`config.mk`:
```
export PLATFORM = asap7
export DESIGN_NAME = seq_detector_param
export DESIGN_NICKNAME = d
export VERILOG_FILES = /design/src/rtl/seq_detector_param.sv
export SDC_FILE = /design/constraint.sdc
export NUM_CORES = 1
export LEC_CHECK = 0
export BUFFER_PORTS_ARGS = -buffer_cell BUFx2_ASAP7_75t_R
export CAP_MARGIN = 10
export CORE_MARGIN = 1
export CORE_UTILIZATION = 35
export CORNER = BC
export DETAILED_ROUTE_END_ITERATION = 16
export HOLD_SLACK_MARGIN = 8.0
export SLEW_MARGIN = 25
export SYNTH_ARGS = -nofsm -noshare
export SYNTH_HDL_FRONTEND = slang
export SYNTH_SLANG_ARGS = --single-unit
```
`constraint.sdc`:
```
# times in ps, capacitances in fF
create_clock -name clk -period 250 [get_ports clk]
set_clock_uncertainty 20 [all_clocks]
set_input_delay 37.5 -clock clk [delete_from_list [all_inputs] [get_ports clk]]
set_output_delay 37.5 -clock clk [all_outputs]
set_load 2 [all_outputs]
```
`src/rtl/seq_detector_param.sv`:
```
// Programmable serial Mealy sequence detector: 1..MAX_LEN bit pattern, optional
// overlap, input-valid qualifier and a saturating match counter.
module seq_detector_param #(
    parameter int MAX_LEN = 8,
    parameter int CNT_W   = 8,
    parameter int LEN_W   = $clog2(MAX_LEN + 1)
) (
    input  logic               clk,
    input  logic               reset,
    input  logic               en,
    input  logic               in,
    input  logic               cfg_load,
    input  logic [MAX_LEN-1:0] cfg_pattern,
    input  logic [LEN_W-1:0]   cfg_len,
    input  logic               cfg_overlap,
    input  logic               cnt_clr,
    output logic               out,
    output logic [CNT_W-1:0]   match_count,
    output logic               count_sat
);

    localparam logic [LEN_W-1:0]   LEN_MAX  = LEN_W'(MAX_LEN);
    localparam logic [LEN_W-1:0]   LEN_ONE  = LEN_W'(1);
    localparam logic [CNT_W-1:0]   CNT_FULL = {CNT_W{1'b1}};
    localparam logic [MAX_LEN-1:0] PAT_RST  = MAX_LEN'(3'b101);
    localparam logic [LEN_W-1:0]   LEN_RST  = LEN_W'(3);

    logic [MAX_LEN-1:0] pat_q, pat_d;
    logic [LEN_W-1:0]   len_q, len_d;
    logic               ovl_q, ovl_d;
    logic [MAX_LEN-1:0] hist_q, hist_d;
    logic [LEN_W-1:0]   fill_q, fill_d;
    logic [CNT_W-1:0]   cnt_q, cnt_d;
    logic               sat_q, sat_d;

    logic [MAX_LEN:0]   window;
    logic [MAX_LEN:0]   mask;
    logic               hit;
    logic               filled;

    // A length of zero means a single-bit pattern; oversize lengths pin to MAX_LEN.
    function automatic logic [LEN_W-1:0] clamp_len(input logic [LEN_W-1:0] l);
        if (l == '0) begin
            return LEN_ONE;
        end else if (l > LEN_MAX) begin
            return LEN_MAX;
        end
        return l;
    endfunction

    function automatic logic [MAX_LEN:0] len_mask(input logic [LEN_W-1:0] l);
        logic [MAX_LEN:0] m;
        m = '0;
        for (int i = 0; i <= MAX_LEN; i++) begin
            m[i] = (i < int'(l));
        end
        return m;
    endfunction

    // The incoming bit completes the window, so a match is flagged in its own cycle.
    always_comb begin
        window = {hist_q, in};
        mask   = len_mask(len_q);
        hit    = ((window ^ {1'b0, pat_q}) & mask) == '0;
        filled = fill_q >= (len_q - LEN_ONE);
        out    = en & ~cfg_load & filled & hit;
    end

    always_comb begin
        pat_d  = pat_q;
        len_d  = len_q;
        ovl_d  = ovl_q;
        hist_d = hist_q;
        fill_d = fill_q;

        if (cfg_load) begin
            pat_d  = cfg_pattern;
            len_d  = clamp_len(cfg_len);
            ovl_d  = cfg_overlap;
            hist_d = '0;
            fill_d = '0;
        end else if (en) begin
            hist_d = {hist_q[MAX_LEN-2:0], in};
            if (out && !ovl_q) begin
                fill_d = '0;
            end else if (fill_q != LEN_MAX) begin
                fill_d = fill_q + LEN_ONE;
            end
        end
    end

    // Clear beats a coincident match; the counter sticks at all ones.
    always_comb begin
        cnt_d = cnt_q;
        if (cnt_clr) begin
            cnt_d = '0;
        end else if (out && (cnt_q != CNT_FULL)) begin
            cnt_d = cnt_q + CNT_W'(1);
        end
        sat_d = (cnt_d == CNT_FULL);
    end

    always_ff @(posedge clk or negedge reset) begin
        if (!reset) begin
            pat_q  <= PAT_RST;
            len_q  <= LEN_RST;
            ovl_q  <= 1'b1;
            hist_q <= '0;
            fill_q <= '0;
            cnt_q  <= '0;
            sat_q  <= 1'b0;
        end else begin
            pat_q  <= pat_d;
            len_q  <= len_d;
            ovl_q  <= ovl_d;
            hist_q <= hist_d;
            fill_q <= fill_d;
            cnt_q  <= cnt_d;
            sat_q  <= sat_d;
        end
    end

    assign match_count = cnt_q;
    assign count_sat   = sat_q;

endmodule

```
# Word-level counts from Yosys, hierarchy flattened
# Index checks and enable logic that the tools add are counted.
# totals
inputBits	19
register_bits	34
out_inout_bits	10
word_cells	52
# op_classes
mux	14
n_eq_ne	3
add_sub_neg	3
n_reduce_logical	8
bitwise_logic	6
order_cmp	11
# op_table
operator	n
$mux 8	4
$mux 4	7
$lt 3x4->1 const A	4
$and 9x9->9	1
$logic_not 9->1	1
$xor 9x8->9	1
$add 8x1->8 const B	1
$eq 8x8->1 const B	1
$lt 1x4->1 const A	2
$lt 2x4->1 const A	2
$ne 8x8->1 const B	1
$add 4x1->4 const B	1
$ge 4x4->1	1
$gt 4x4->1 const B	1
$logic_not 4->1	1
$lt 4x4->1 const A	1
$ne 4x4->1 const B	1
$sub 4x1->4 const B	1
$and 1x1->1	3
$mux 1	3
$reduce_bool 3->1	1
$logic_and 1x1->1	2
$reduce_and 2->1	1
$reduce_bool 2->1	1
other kinds (2)	2

# Logic depth before layout (Yosys ltp)
# Gate-level depths: netlist of the first run.
# logic_depth
word_depth	8
mapped_depth	9
depth_no_buf	7

# Worst setup path after synthesis of the first run
# OpenSTA, ideal clock, no wires.
# synth_timing
path_kind	register -> register
startpoint	register len_q[2]
endpoint	register sat_q, in the netlist count_sat
slack_ps	-18.1
required_ps	215.1
period_less_slack_ps	268.1
path_stages_with_launch	10
arrival_ps	233.2
setup_ps	14.9
path_buffers	2
cell_sequence	DFFASRHQNx1 > BUFx6f > AND4x1 > OA22x2 > OA211x2 > AND4x1 > AND5x1 > OA211x2 > BUFx6f > AND4x2
# synth_between
elab_chain_len	8
word_cells_on_any_way	19
classes_between	add/sub: 1; order compare: 10; eq/ne: 1; mux: 2; bitwise: 3; reduce/logical: 2
# synth_rtl
element	line	rtl
start, declared	29	logic [LEN_W-1:0] len_q, len_d;
start signal, assigned	114	len_q <= len_d;
$sub 4x1->4, or another cell as far along	65	filled = fill_q >= (len_q - LEN_ONE);
$ge 4x4->1 / $and 9x9->9 (equally long branches)	65, 64	
$and 1x1->1 / $logic_not 9->1 (equally long branches)	66, 64	
$and 1x1->1 (*)	66	out = en & ~cfg_load & filled & hit;
$logic_and 1x1->1 (*)	97	end else if (out && (cnt_q != CNT_FULL)) begin
$mux 8 (*)	97	
$mux 8 (*)	95	if (cnt_clr) begin
net cnt_d[4]	33	logic [CNT_W-1:0] cnt_q, cnt_d;
$eq 8x8->1 (*)	100	sat_d = (cnt_d == CNT_FULL);
net sat_d	34	logic sat_q, sat_d;
end signal, assigned	119	sat_q <= sat_d;
end, declared	34	
# Mark *: on every way through the listed nets, which the timed path passes. The rest lies on a longest branch.
# A chain may end at the register's enable or synchronous reset.

# Worst setup path after layout of the first run
# layout_timing
startpoint	register len_q[1]
endpoint	output port out
# layout_between
elab_chain_len	4
word_cells_on_any_way	15
classes_between	add/sub: 1; order compare: 10; bitwise: 3; reduce/logical: 1
# layout_rtl
element	line	rtl
$sub 4x1->4, or another cell as far along	65	
$ge 4x4->1 / $and 9x9->9 (equally long branches)	65, 64	
$and 1x1->1 / $logic_not 9->1 (equally long branches)	66, 64	
$and 1x1->1 (*)	66	
end, declared	17	output logic out,
# Mark *: on every way between the ends. The rest lies on a longest branch, timed or not.

==> run_results.csv, run 1 <==
group,metric,value,unit
power,irDropWorstVdd,2410,uV
drt,first_iter_violations,40,
yosys,synth.most_common_cell,"DFFASRHQNx1",
sta,setup_violations,9,
grt,grt_use_total,6.30,%
finish,drive_gt1_share,46.3,%
yosys,syn-instance-count,206,
sta,clock.fmax,3680,MHz
drt,vias_per_cell,5.69,
floorplanning,core,81.3,sq um
finish,n_fill_cell,442,
worst_setup_path,required,193,ps
power,power_frac_clock,25.5,%
status,outcome,"finished, violations left",
clock_tree,cts_max_path_buffers,2,
yosys,yosys.cell_types.count,35,
drt,wl_m2,224,um
sta,hold_viol,0,
grt,grt_pass1_wl,992,um
yosys,ys_seq_area_share,43.8,%
floorplanning,die-area,125,sq um
power,pwr-share-seq,38.0,%
grt,overflow,0,
place,gp_congestion,0.551,
power,p_leak,0.0225,uW
floorplanning,io_pins,29,
drt,finalWirelength,614,um
grt,grt_max_degree,27,
power,net-switching-power,141,uW
floorplanning,std_cell_rows,33,
power,combPwrFrac,36.5,%
yosys,synth_ff_type,"DFFASRHQNx1",
sta,period_share,109,%
yosys,syn_avg_cell_area,0.143,sq um
yosys,yosysWarnings,1,
sta,worstMarginPinSlew,66.1,ps
floorplanning,initial_core_util,36.2,%
yosys,synthTopCellsByArea,"DFFASRHQNx1 (44%), AO21x1 (6.2%), XNOR2x2 (5.4%)",
finish,area_growth,38.5,%
place,hpwl,456,um
yosys,synth_common_cells,"DFFASRHQNx1 (34), INVx1 (26), AO21x1 (21)",
clock_tree,clkLatencyLatePin,37,ps
clock_tree,clk_pin_slew,22,ps
clock_tree,cts_buffers,5,
power,p_per_area,10400,mW/mm^2
power,p_int,283,uW
worst_setup_path,cp_max_fo,5,
power,switching_share,33.2,%
sta,timing.final.crit_period,272,ps
clock_tree,h-tree-depth,2,
min_path,hp-class,"in -> reg",
worst_setup_path,worstPathArrival,214,ps
drt,m4_length,45,um
clock_tree,cts_tree,"done",
yosys,synth_area,29.4,sq um
floorplanning,die_x,11.2,um
worst_setup_path,endpoint_kind,"primary output",
drt,drc,0,
yosys,ys_seq_elements,34,
floorplanning,die_h,11.2,um
finish,final_util,50.1,%
clock_tree,cts_sinks,34,
job,cap_violations,0,
sta,rsz0062_at_grt,"yes",
finish,nets,355,
worst_setup_path,crit_path_start_kind,"flip-flop",
place,io_buffers,28,
status,violations,"setup timing",
worst_setup_path,crit_type,"reg -> out",
yosys,yosys.area.top_type,"DFFASRHQNx1",
clock_tree,cts_root_buffer,"BUFx2",
sta,worst_slack,-21.7,ps
drt,firstDrtPassIters,2,
yosys,synth_top_area_share,43.8,%
drt,drtAntennaViolNets,0,
finish,diodes,0,
sta,drv_slew,0,
yosys,synthArstFlopShare,100,%
drt,wl_m3,325,um
place,pre_cts_ws,-4.27,ps
drt,dr_total_vias,2283,
grt,grt_pass1_vias,2251,
drt,avgRoutedWirePerCell,1.53,um
sta,relSlewSlack,79.3,%
==> registers in the layout (all words and copies together) (netlist names) <==
name and count:
count_sat 1, fill_q 4, hist_q 8, len_q 4
match_count 8, ovl_q 1, pat_q 8
==> per-layer routing <==
metal	part of all wire, %	GRT usage (%)
M4	7.3	2.08
M5	3.1	1.89
M2	36	12.5
M7	0	0
M3	53	14.1
M6	0	0
==> power groups by stage <==
| stage | logic (uW) | registers (uW) | clock network [uW] |
|---|---|---|---|
| final | 155 | 161 | 108 |
| after detailed placement | 129 | 165 | 0 |
| after floorplan | 95.3 | 167 | 0 |
| after global routing | 161 | 162 | 116 |
| after CTS | 149 | 161 | 111 |
| after global placement | 128 | 165 | 0 |
==> logic make-up after synthesis <==
logic type | synth area share, %
buf+inv | 7.48
other cells | 0.149
xor+xnor | 6.59
compound gates | 18.9
flops | 43.8
simple gates | 23.1
==> final timing paths <==
| kind | from | endpoint | slack [ps] | depth (start not counted) |
|---|---|---|---|---|
| worst max-delay path | len_q[1]$_DFFE_PN1P_ | out | -22 | 8 |
| min in group asynchronous | reset | len_q[1]$_DFFE_PN1P_ | 14 | 4 |
| worst min register to register | match_count[7]$_DFF_PN0_ | match_count[7]$_DFF_PN0_ | 31 | 2 |
| max in group asynchronous | reset | hist_q[5]$_DFFE_PN0P_ | 143 | 5 |
| worst min-delay path | cfg_len[0] | len_q[0]$_DFFE_PN1P_ | 12 | 3 |
| worst max register to register | len_q[1]$_DFFE_PN1P_ | count_sat$_DFF_PN0_ | -15 | 10 |
==> layout by cell type, fill, tap and decap left out, types with 2 or more instances in the layout <==
cell         instances
AOI21x1              3
OR4x1                5
BUFx3               37
AND5x1               3
OR2x4                2
INVx1               25
XNOR2x2             10
AO21x1              21
TIEHIx1             34
AND4x1               2
OA22x2               2
BUFx2               62
OA211x2             13
OR3x1                7
AO32x1               4
OA21x2               5
NAND2x1             12
NOR2x1              15
AND3x1              10
DFFASRHQNx1         34
AND2x2               6
BUFx6f               6
==> worst max-delay path: stages, from the launching register on <==
cell and delay, ps:
DFFASRHQNx1 48, BUFx6f 17, BUFx3 13, NAND2x1 6, OA21x2 12, AO221x1 23
OR3x2 27, AND2x2 16, BUFx3 13
==> final cells by class <==
cell class | count | area, sq um | area share, %
multi-input cells | 135 | 14.5 | 35.6
tie cells | 34 | 1.49 | 3.65
flip-flops and latches | 34 | 12.9 | 31.6
well taps | 66 | 1.92 | 4.72
clock buffers | 6 | 0.539 | 1.32
repair buffers | 100 | 8.27 | 20.3
inverters | 26 | 1.15 | 2.83
==> through the flow <==
stage / power, uW / cell area [sq um] / std cells / setup TNS (ps) / hold slack, ps
global route: 439 / 40.8 / 401 / -130 / 10.4
detailed placement: 294 / 36.9 / 355 / -5.44 / 27.2
CTS: 421 / 40.4 / 399 / -55.7 / 8.67
finish: 424 / 40.8 / 401 / -67.7 / 11.8
global placement: 294 / 36.9 / 355 / -2.78 / 27.4
floorplan: 262 / 30.9 / 239 / -13.8 / -8.29
==> timing repair <==
item / in CTS / in global routing
hold buffers: 29 / 1
resized for setup: 3 / 4
setup buffers: 8 / 1
endpoints found under the hold margin: 41 / 1
gates cloned: 1 / 0
endpoints found under the setup margin: 3 / 10
pin swaps: 12 / 11
(Power assumes the default switching activity.)
==> run 2: changes to the inputs <==
--- a/config.mk
+++ b/config.mk
@@ -7,6 +7,7 @@
 export LEC_CHECK = 0
 export BUFFER_PORTS_ARGS = -buffer_cell BUFx2_ASAP7_75t_R
 export CAP_MARGIN = 10
+export CORE_ASPECT_RATIO = 2
 export CORE_MARGIN = 1
 export CORE_UTILIZATION = 35
 export CORNER = BC
==> run_results.csv, run 2 (synthesis gave the netlist of run 1 again) <==
group,metric,value,unit
floorplanning,die_h,15.0,um
sta,worstMarginPinSlew,72.6,ps
place,pre_cts_ws,-5.81,ps
drt,m4_length,31,um
drt,avgRoutedWirePerCell,1.52,um
sta,hold_ws,9.82,ps
power,combPwrFrac,32.6,%
finish,area_growth,44.7,%
finish,regArea,12.9,sq um
power,p_leak,0.0235,uW
worst_setup_path,crit_path_start_kind,"flip-flop",
floorplanning,die_x,8.48,um
place,io_buffers,28,
worst_setup_path,cp_max_fo,5,
clock_tree,clk_pin_slew,17,ps
sta,clock.fmax,3570,MHz
power,p_int,338,uW
clock_tree,cts_max_path_buffers,2,
drt,finalWirelength,663,um
worst_setup_path,worstPathArrival,222,ps
worst_setup_path,endpoint_kind,"primary output",
place,hpwl,495,um
sta,period_share,112,%
sta,setup_violations,14,
clock_tree,clkLatencyLatePin,42,ps
sta,final.setup.tns,-186,ps
sta,drv_slew,0,
worst_setup_path,cp_top_family,"buffers and inverters",
power,switching_share,31.4,%
finish,multi_input_area,14.7,sq um
drt,drc,0,
worst_setup_path,crit_top_cell,"BUFx3",
worst_setup_path,cp_slowest_cell,"DFFASRHQNx1",
clock_tree,cts_sinks,34,
worst_setup_path,critPathBufInv,3,
floorplanning,std_cell_rows,47,
floorplanning,core,81.5,sq um
place,gp_congestion,0.542,
power,power_frac_clock,34.4,%
finish,drive_gt1_share,47.5,%
drt,wl_m3,394,um
grt,grt_use_total,6.93,%
worst_setup_path,cp_cell_sequence,"BUFx3 -> BUFx6f -> AO32x1 -> AO221x1 -> OR3x2 -> AND2x2 -> BUFx3",
finish,final_cell_mix,"BUFx2 (59), BUFx3 (38), DFFASRHQNx1 (34), TIEHIx1 (34), INVx1 (25)",
status,outcome,"finished, violations left",
sta,worst_slack,-30.0,ps
drt,dr_total_vias,2336,
drt,wl_m2,206,um
grt,overflow,0,
power,p_per_area,11600,mW/mm^2
grt,grt_pass1_wl,1090,um
sta,relSlewSlack,77.3,%
floorplanning,die-area,127,sq um
finish,n_fill_cell,454,
power,irDropWorstVdd,2690,uV
floorplanning,initial_core_util,36.1,%
clock_tree,cts_buffers,5,
sta,timing.final.crit_period,280,ps
grt,grt_max_degree,27,
worst_setup_path,crit_type,"reg -> out",
sta,hold_viol,0,
power,pwr-share-seq,33.0,%
min_path,hp-class,"in -> reg",
drt,firstDrtPassIters,2,
worst_setup_path,critPathMaxStageDelay,48,ps
power,total_power,492,uW
power,net-switching-power,154,uW
drt,vias_per_cell,5.37,
sta,rsz0062_at_grt,"yes",
worst_setup_path,required,193,ps
clock_tree,h-tree-depth,2,
clock_tree,cts_root_buffer,"BUFx4",
clock_tree,cts_tree,"done",
floorplanning,io_pins,29,
drt,first_iter_violations,87,
finish,final_util,52.2,%
grt,grt_pass1_vias,2426,
finish,final_common_cell,"BUFx2",
finish,nets,359,
job,cap_violations,0,
finish,diodes,0,
status,violations,"setup timing",
drt,drtAntennaViolNets,0,
## run 2: worst paths after layout
path                                                from                       end  slack (ps)  cells after the start
worst max-delay path                len_q[1]$_DFFE_PN1P_                       out         -30                      7
worst min register to register  match_count[7]$_DFF_PN0_  match_count[7]$_DFF_PN0_          34                      2
min in group asynchronous                          reset      len_q[1]$_DFFE_PN1P_          12                      4
worst min-delay path                      cfg_pattern[0]      pat_q[0]$_DFFE_PN1P_          10                      4
max in group asynchronous                          reset     hist_q[1]$_DFFE_PN0P_         145                      5
worst max register to register      len_q[1]$_DFFE_PN1P_       count_sat$_DFF_PN0_         -27                     12
## run 2: metal layers
| metal | GRT usage [%] | part of all wire (%) |
|---|---|---|
| M4 | 2.00 | 4.7 |
| M3 | 16.5 | 59 |
| M7 | 0 | 0 |
| M2 | 11.5 | 31 |
| M5 | 3.10 | 4.5 |
| M6 | 0 | 0 |
## run 2: area by class of cell
cell class	count	share of cell area (%)
clock buffers	7	2.16
tie cells	34	3.49
repair buffers	104	20.3
flip-flops and latches	34	30.3
multi-input cells	135	34.4
inverters	26	2.70
clock inverters	1	0.205
well taps	94	6.44
## run 2: worst min-delay path: stages
cell,delay [ps]
BUFx2,10
BUFx2,12
BUFx2,12
AO21x1,13
## run 2: power groups by stage
stage	registers, uW	logic (uW)	clock network [uW]
6_report	163	160	169
2_1_floorplan	167	95.3	0
4_1_cts	163	153	171
5_1_grt	163	167	177
3_3_place_gp	166	131	0
3_5_place_dp	166	132	0
## run 2: what timing repair did
action | in CTS | in global routing
cloned | 1 | 0
hold buffers | 32 | 0
resized for setup | 6 | 5
setup endpoints to repair | 5 | 13
setup buffers | 4 | 3
endpoints found under the hold margin | 42 | 0
pin swaps | 14 | 8
## run 2: per-stage QoR
stage                     std cells  area (sq um)
after floorplan                 239          30.9
after detailed placement        388          38.1
after CTS                       433          42.2
after global routing            435          42.6
after global placement          388          38.1
final                           435          42.6
==> run 3: changes to the inputs <==
--- a/config.mk
+++ b/config.mk
@@ -8,7 +8,7 @@
 export BUFFER_PORTS_ARGS = -buffer_cell BUFx2_ASAP7_75t_R
 export CAP_MARGIN = 10
 export CORE_ASPECT_RATIO = 2
-export CORE_MARGIN = 1
+export CORE_MARGIN = 3
 export CORE_UTILIZATION = 35
 export CORNER = BC
 export DETAILED_ROUTE_END_ITERATION = 16
==> run_results.csv, run 3 (synthesis gave the netlist of run 1 again) <==
group,metric,value,unit
power,p_leak,0.0239,uW
finish,drive_gt1_share,48.1,%
drt,finalWirelength,715,um
worst_setup_path,cp_top_family,"flip-flops",
worst_setup_path,cp_max_fo,6,
worst_setup_path,r2r-start,"len_q[0]$_DFFE_PN1P_",
place,io_buffers,28,
clock_tree,clkLatencyLatePin,41,ps
finish,area_growth,45.8,%
place,gp_congestion,0.542,
floorplanning,io_pins,29,
sta,worst_slack,-29.0,ps
sta,period_share,112,%
finish,final_area,42.9,sq um
clock_tree,cts_sinks,34,
job,cap_violations,0,
floorplanning,core,81.5,sq um
power,irDropWorstVdd,3660,uV
sta,hold_ws,7.36,ps
sta,final.setup.tns,-179,ps
finish,regArea,12.9,sq um
place,dp_cells,388,
clock_tree,cts_buffers,5,
drt,drc,0,
sta,worstMarginPinSlew,122,ps
clock_tree,cts_root_buffer,"BUFx4",
sta,clock.fmax,3580,MHz
clock_tree,cts_tree,"done",
grt,grt_pass1_vias,2238,
finish,final_cells,435,
clock_tree,cts_max_path_buffers,2,
sta,drv_slew,0,
grt,grt_use_total,3.65,%
clock_tree,clk_pin_slew,16,ps
power,p_per_area,11600,mW/mm^2
finish,multi_input_area,14.8,sq um
grt,grt_max_degree,35,
worst_setup_path,critPathMaxStageDelay,58,ps
grt,grt_pass1_wl,1090,um
floorplanning,initial_core_util,36.1,%
worst_setup_path,required,193,ps
floorplanning,std_cell_rows,47,
floorplanning,die_h,19.0,um
worst_setup_path,worstPathArrival,222,ps
finish,n_fill_cell,456,
status,outcome,"finished, violations left",
place,hpwl,551,um
floorplanning,die-area,237,sq um
drt,drtAntennaViolNets,0,
place,postPlaceCellArea,38.1,sq um
drt,avgRoutedWirePerCell,1.64,um
status,violations,"setup timing",
drt,firstDrtPassIters,4,
worst_setup_path,cp_slowest_cell,"DFFASRHQNx1",
sta,setup_violations,13,
sta,hold_viol,0,
grt,overflow,0,
finish,final_common_cell,"BUFx2",
clock_tree,h-tree-depth,2,
sta,relSlewSlack,61.9,%
drt,first_iter_violations,90,
worst_setup_path,crit_type,"reg -> out",
finish,final_cell_mix,"BUFx2 (58), BUFx3 (37), DFFASRHQNx1 (34), TIEHIx1 (34), INVx1 (24)",
worst_setup_path,crit_path_start_kind,"flip-flop",
worst_setup_path,endpoint_kind,"primary output",
sta,rsz0062_at_grt,"yes",
worst_setup_path,cp_cell_sequence,"BUFx3 -> AO32x1 -> AO221x1 -> OR3x2 -> AND2x2 -> BUFx6f",
floorplanning,die_x,12.5,um
worst_setup_path,cp-startpoint,"len_q[0]$_DFFE_PN1P_",
min_path,hp-class,"in -> async",
drt,vias_per_cell,5.37,
sta,timing.final.crit_period,279,ps
worst_setup_path,critPathBufInv,2,
drt,dr_total_vias,2338,
finish,nets,359,
finish,diodes,0,
==> run 3: per-stage QoR <==
stage	total power (uW)	setup slack (ps)	utilization, %
after floorplan	262	-13.8	-
after global placement	299	-4.06	46.8
after detailed placement	299	-6.47	46.8
after CTS	480	-29.1	50.9
after global routing	514	-35.1	52.6
final	498	-29.0	52.6
==> run 3: path summary, 6_finish.rpt <==
| kind | depth (start not counted) | slack, ps | end |
|---|---|---|---|
| max in group asynchronous | 2 | 154 | len_q[0]$_DFFE_PN1P_ |
| worst min register to register | 2 | 33 | match_count[7]$_DFF_PN0_ |
| worst max register to register | 10 | -23 | fill_q[1]$_DFFE_PN0P_ |
| worst max-delay path | 6 | -29 | out |
| min in group clk | 4 | 10 | pat_q[3]$_DFFE_PN0P_ |
| worst min-delay path | 2 | 7 | match_count[5]$_DFF_PN0_ |
==> run 3: layer usage <==
layer | wire length (um) | vias up | global-route usage, %
M1 | - | 939 | -
M2 | 208 | 1291 | 5.76
M3 | 412 | 90 | 8.48
M4 | 63 | 18 | 1.84
M5 | 31 | 0 | 1.47
M6 | 0 | 0 | 0
M7 | 0 | - | 0
==> run 3: report_power, final <==
group / leakage [uW] / internal [uW] / total (uW) / switching [uW]
Sequential: 0.00366 / 152 / 163 / 11.4
Combinational: 0.0195 / 95.8 / 166 / 70.5
Clock: 0.000805 / 97.6 / 168 / 70.8
Total: 0.0239 / 345 / 498 / 153
==> run 3: worst register-to-register path, delay by kind of cell (launching register included) <==
family,cells,stage delay (ps)
AO/OA/AOI/OAI,5,93
buffers and inverters,4,64
AND/OR/NAND/NOR,1,26
flip-flops,1,58
==> run 3: repair_timing <==
item,in CTS,in global routing
pin swaps,9,18
setup buffers,3,7
endpoints found under the setup margin,5,13
gates resized for setup,5,11
hold endpoints to repair,46,2
cloned,0,1
hold buffers,27,2
==> run 3: area by class of cell <==
class / instances / area share, %
tie cells: 34 / 3.47
inverters: 26 / 2.72
multi-input cells: 135 / 34.5
clock buffers: 8 / 2.31
repair buffers: 104 / 20.6
flip-flops and latches: 34 / 30.0
well taps: 94 / 6.39
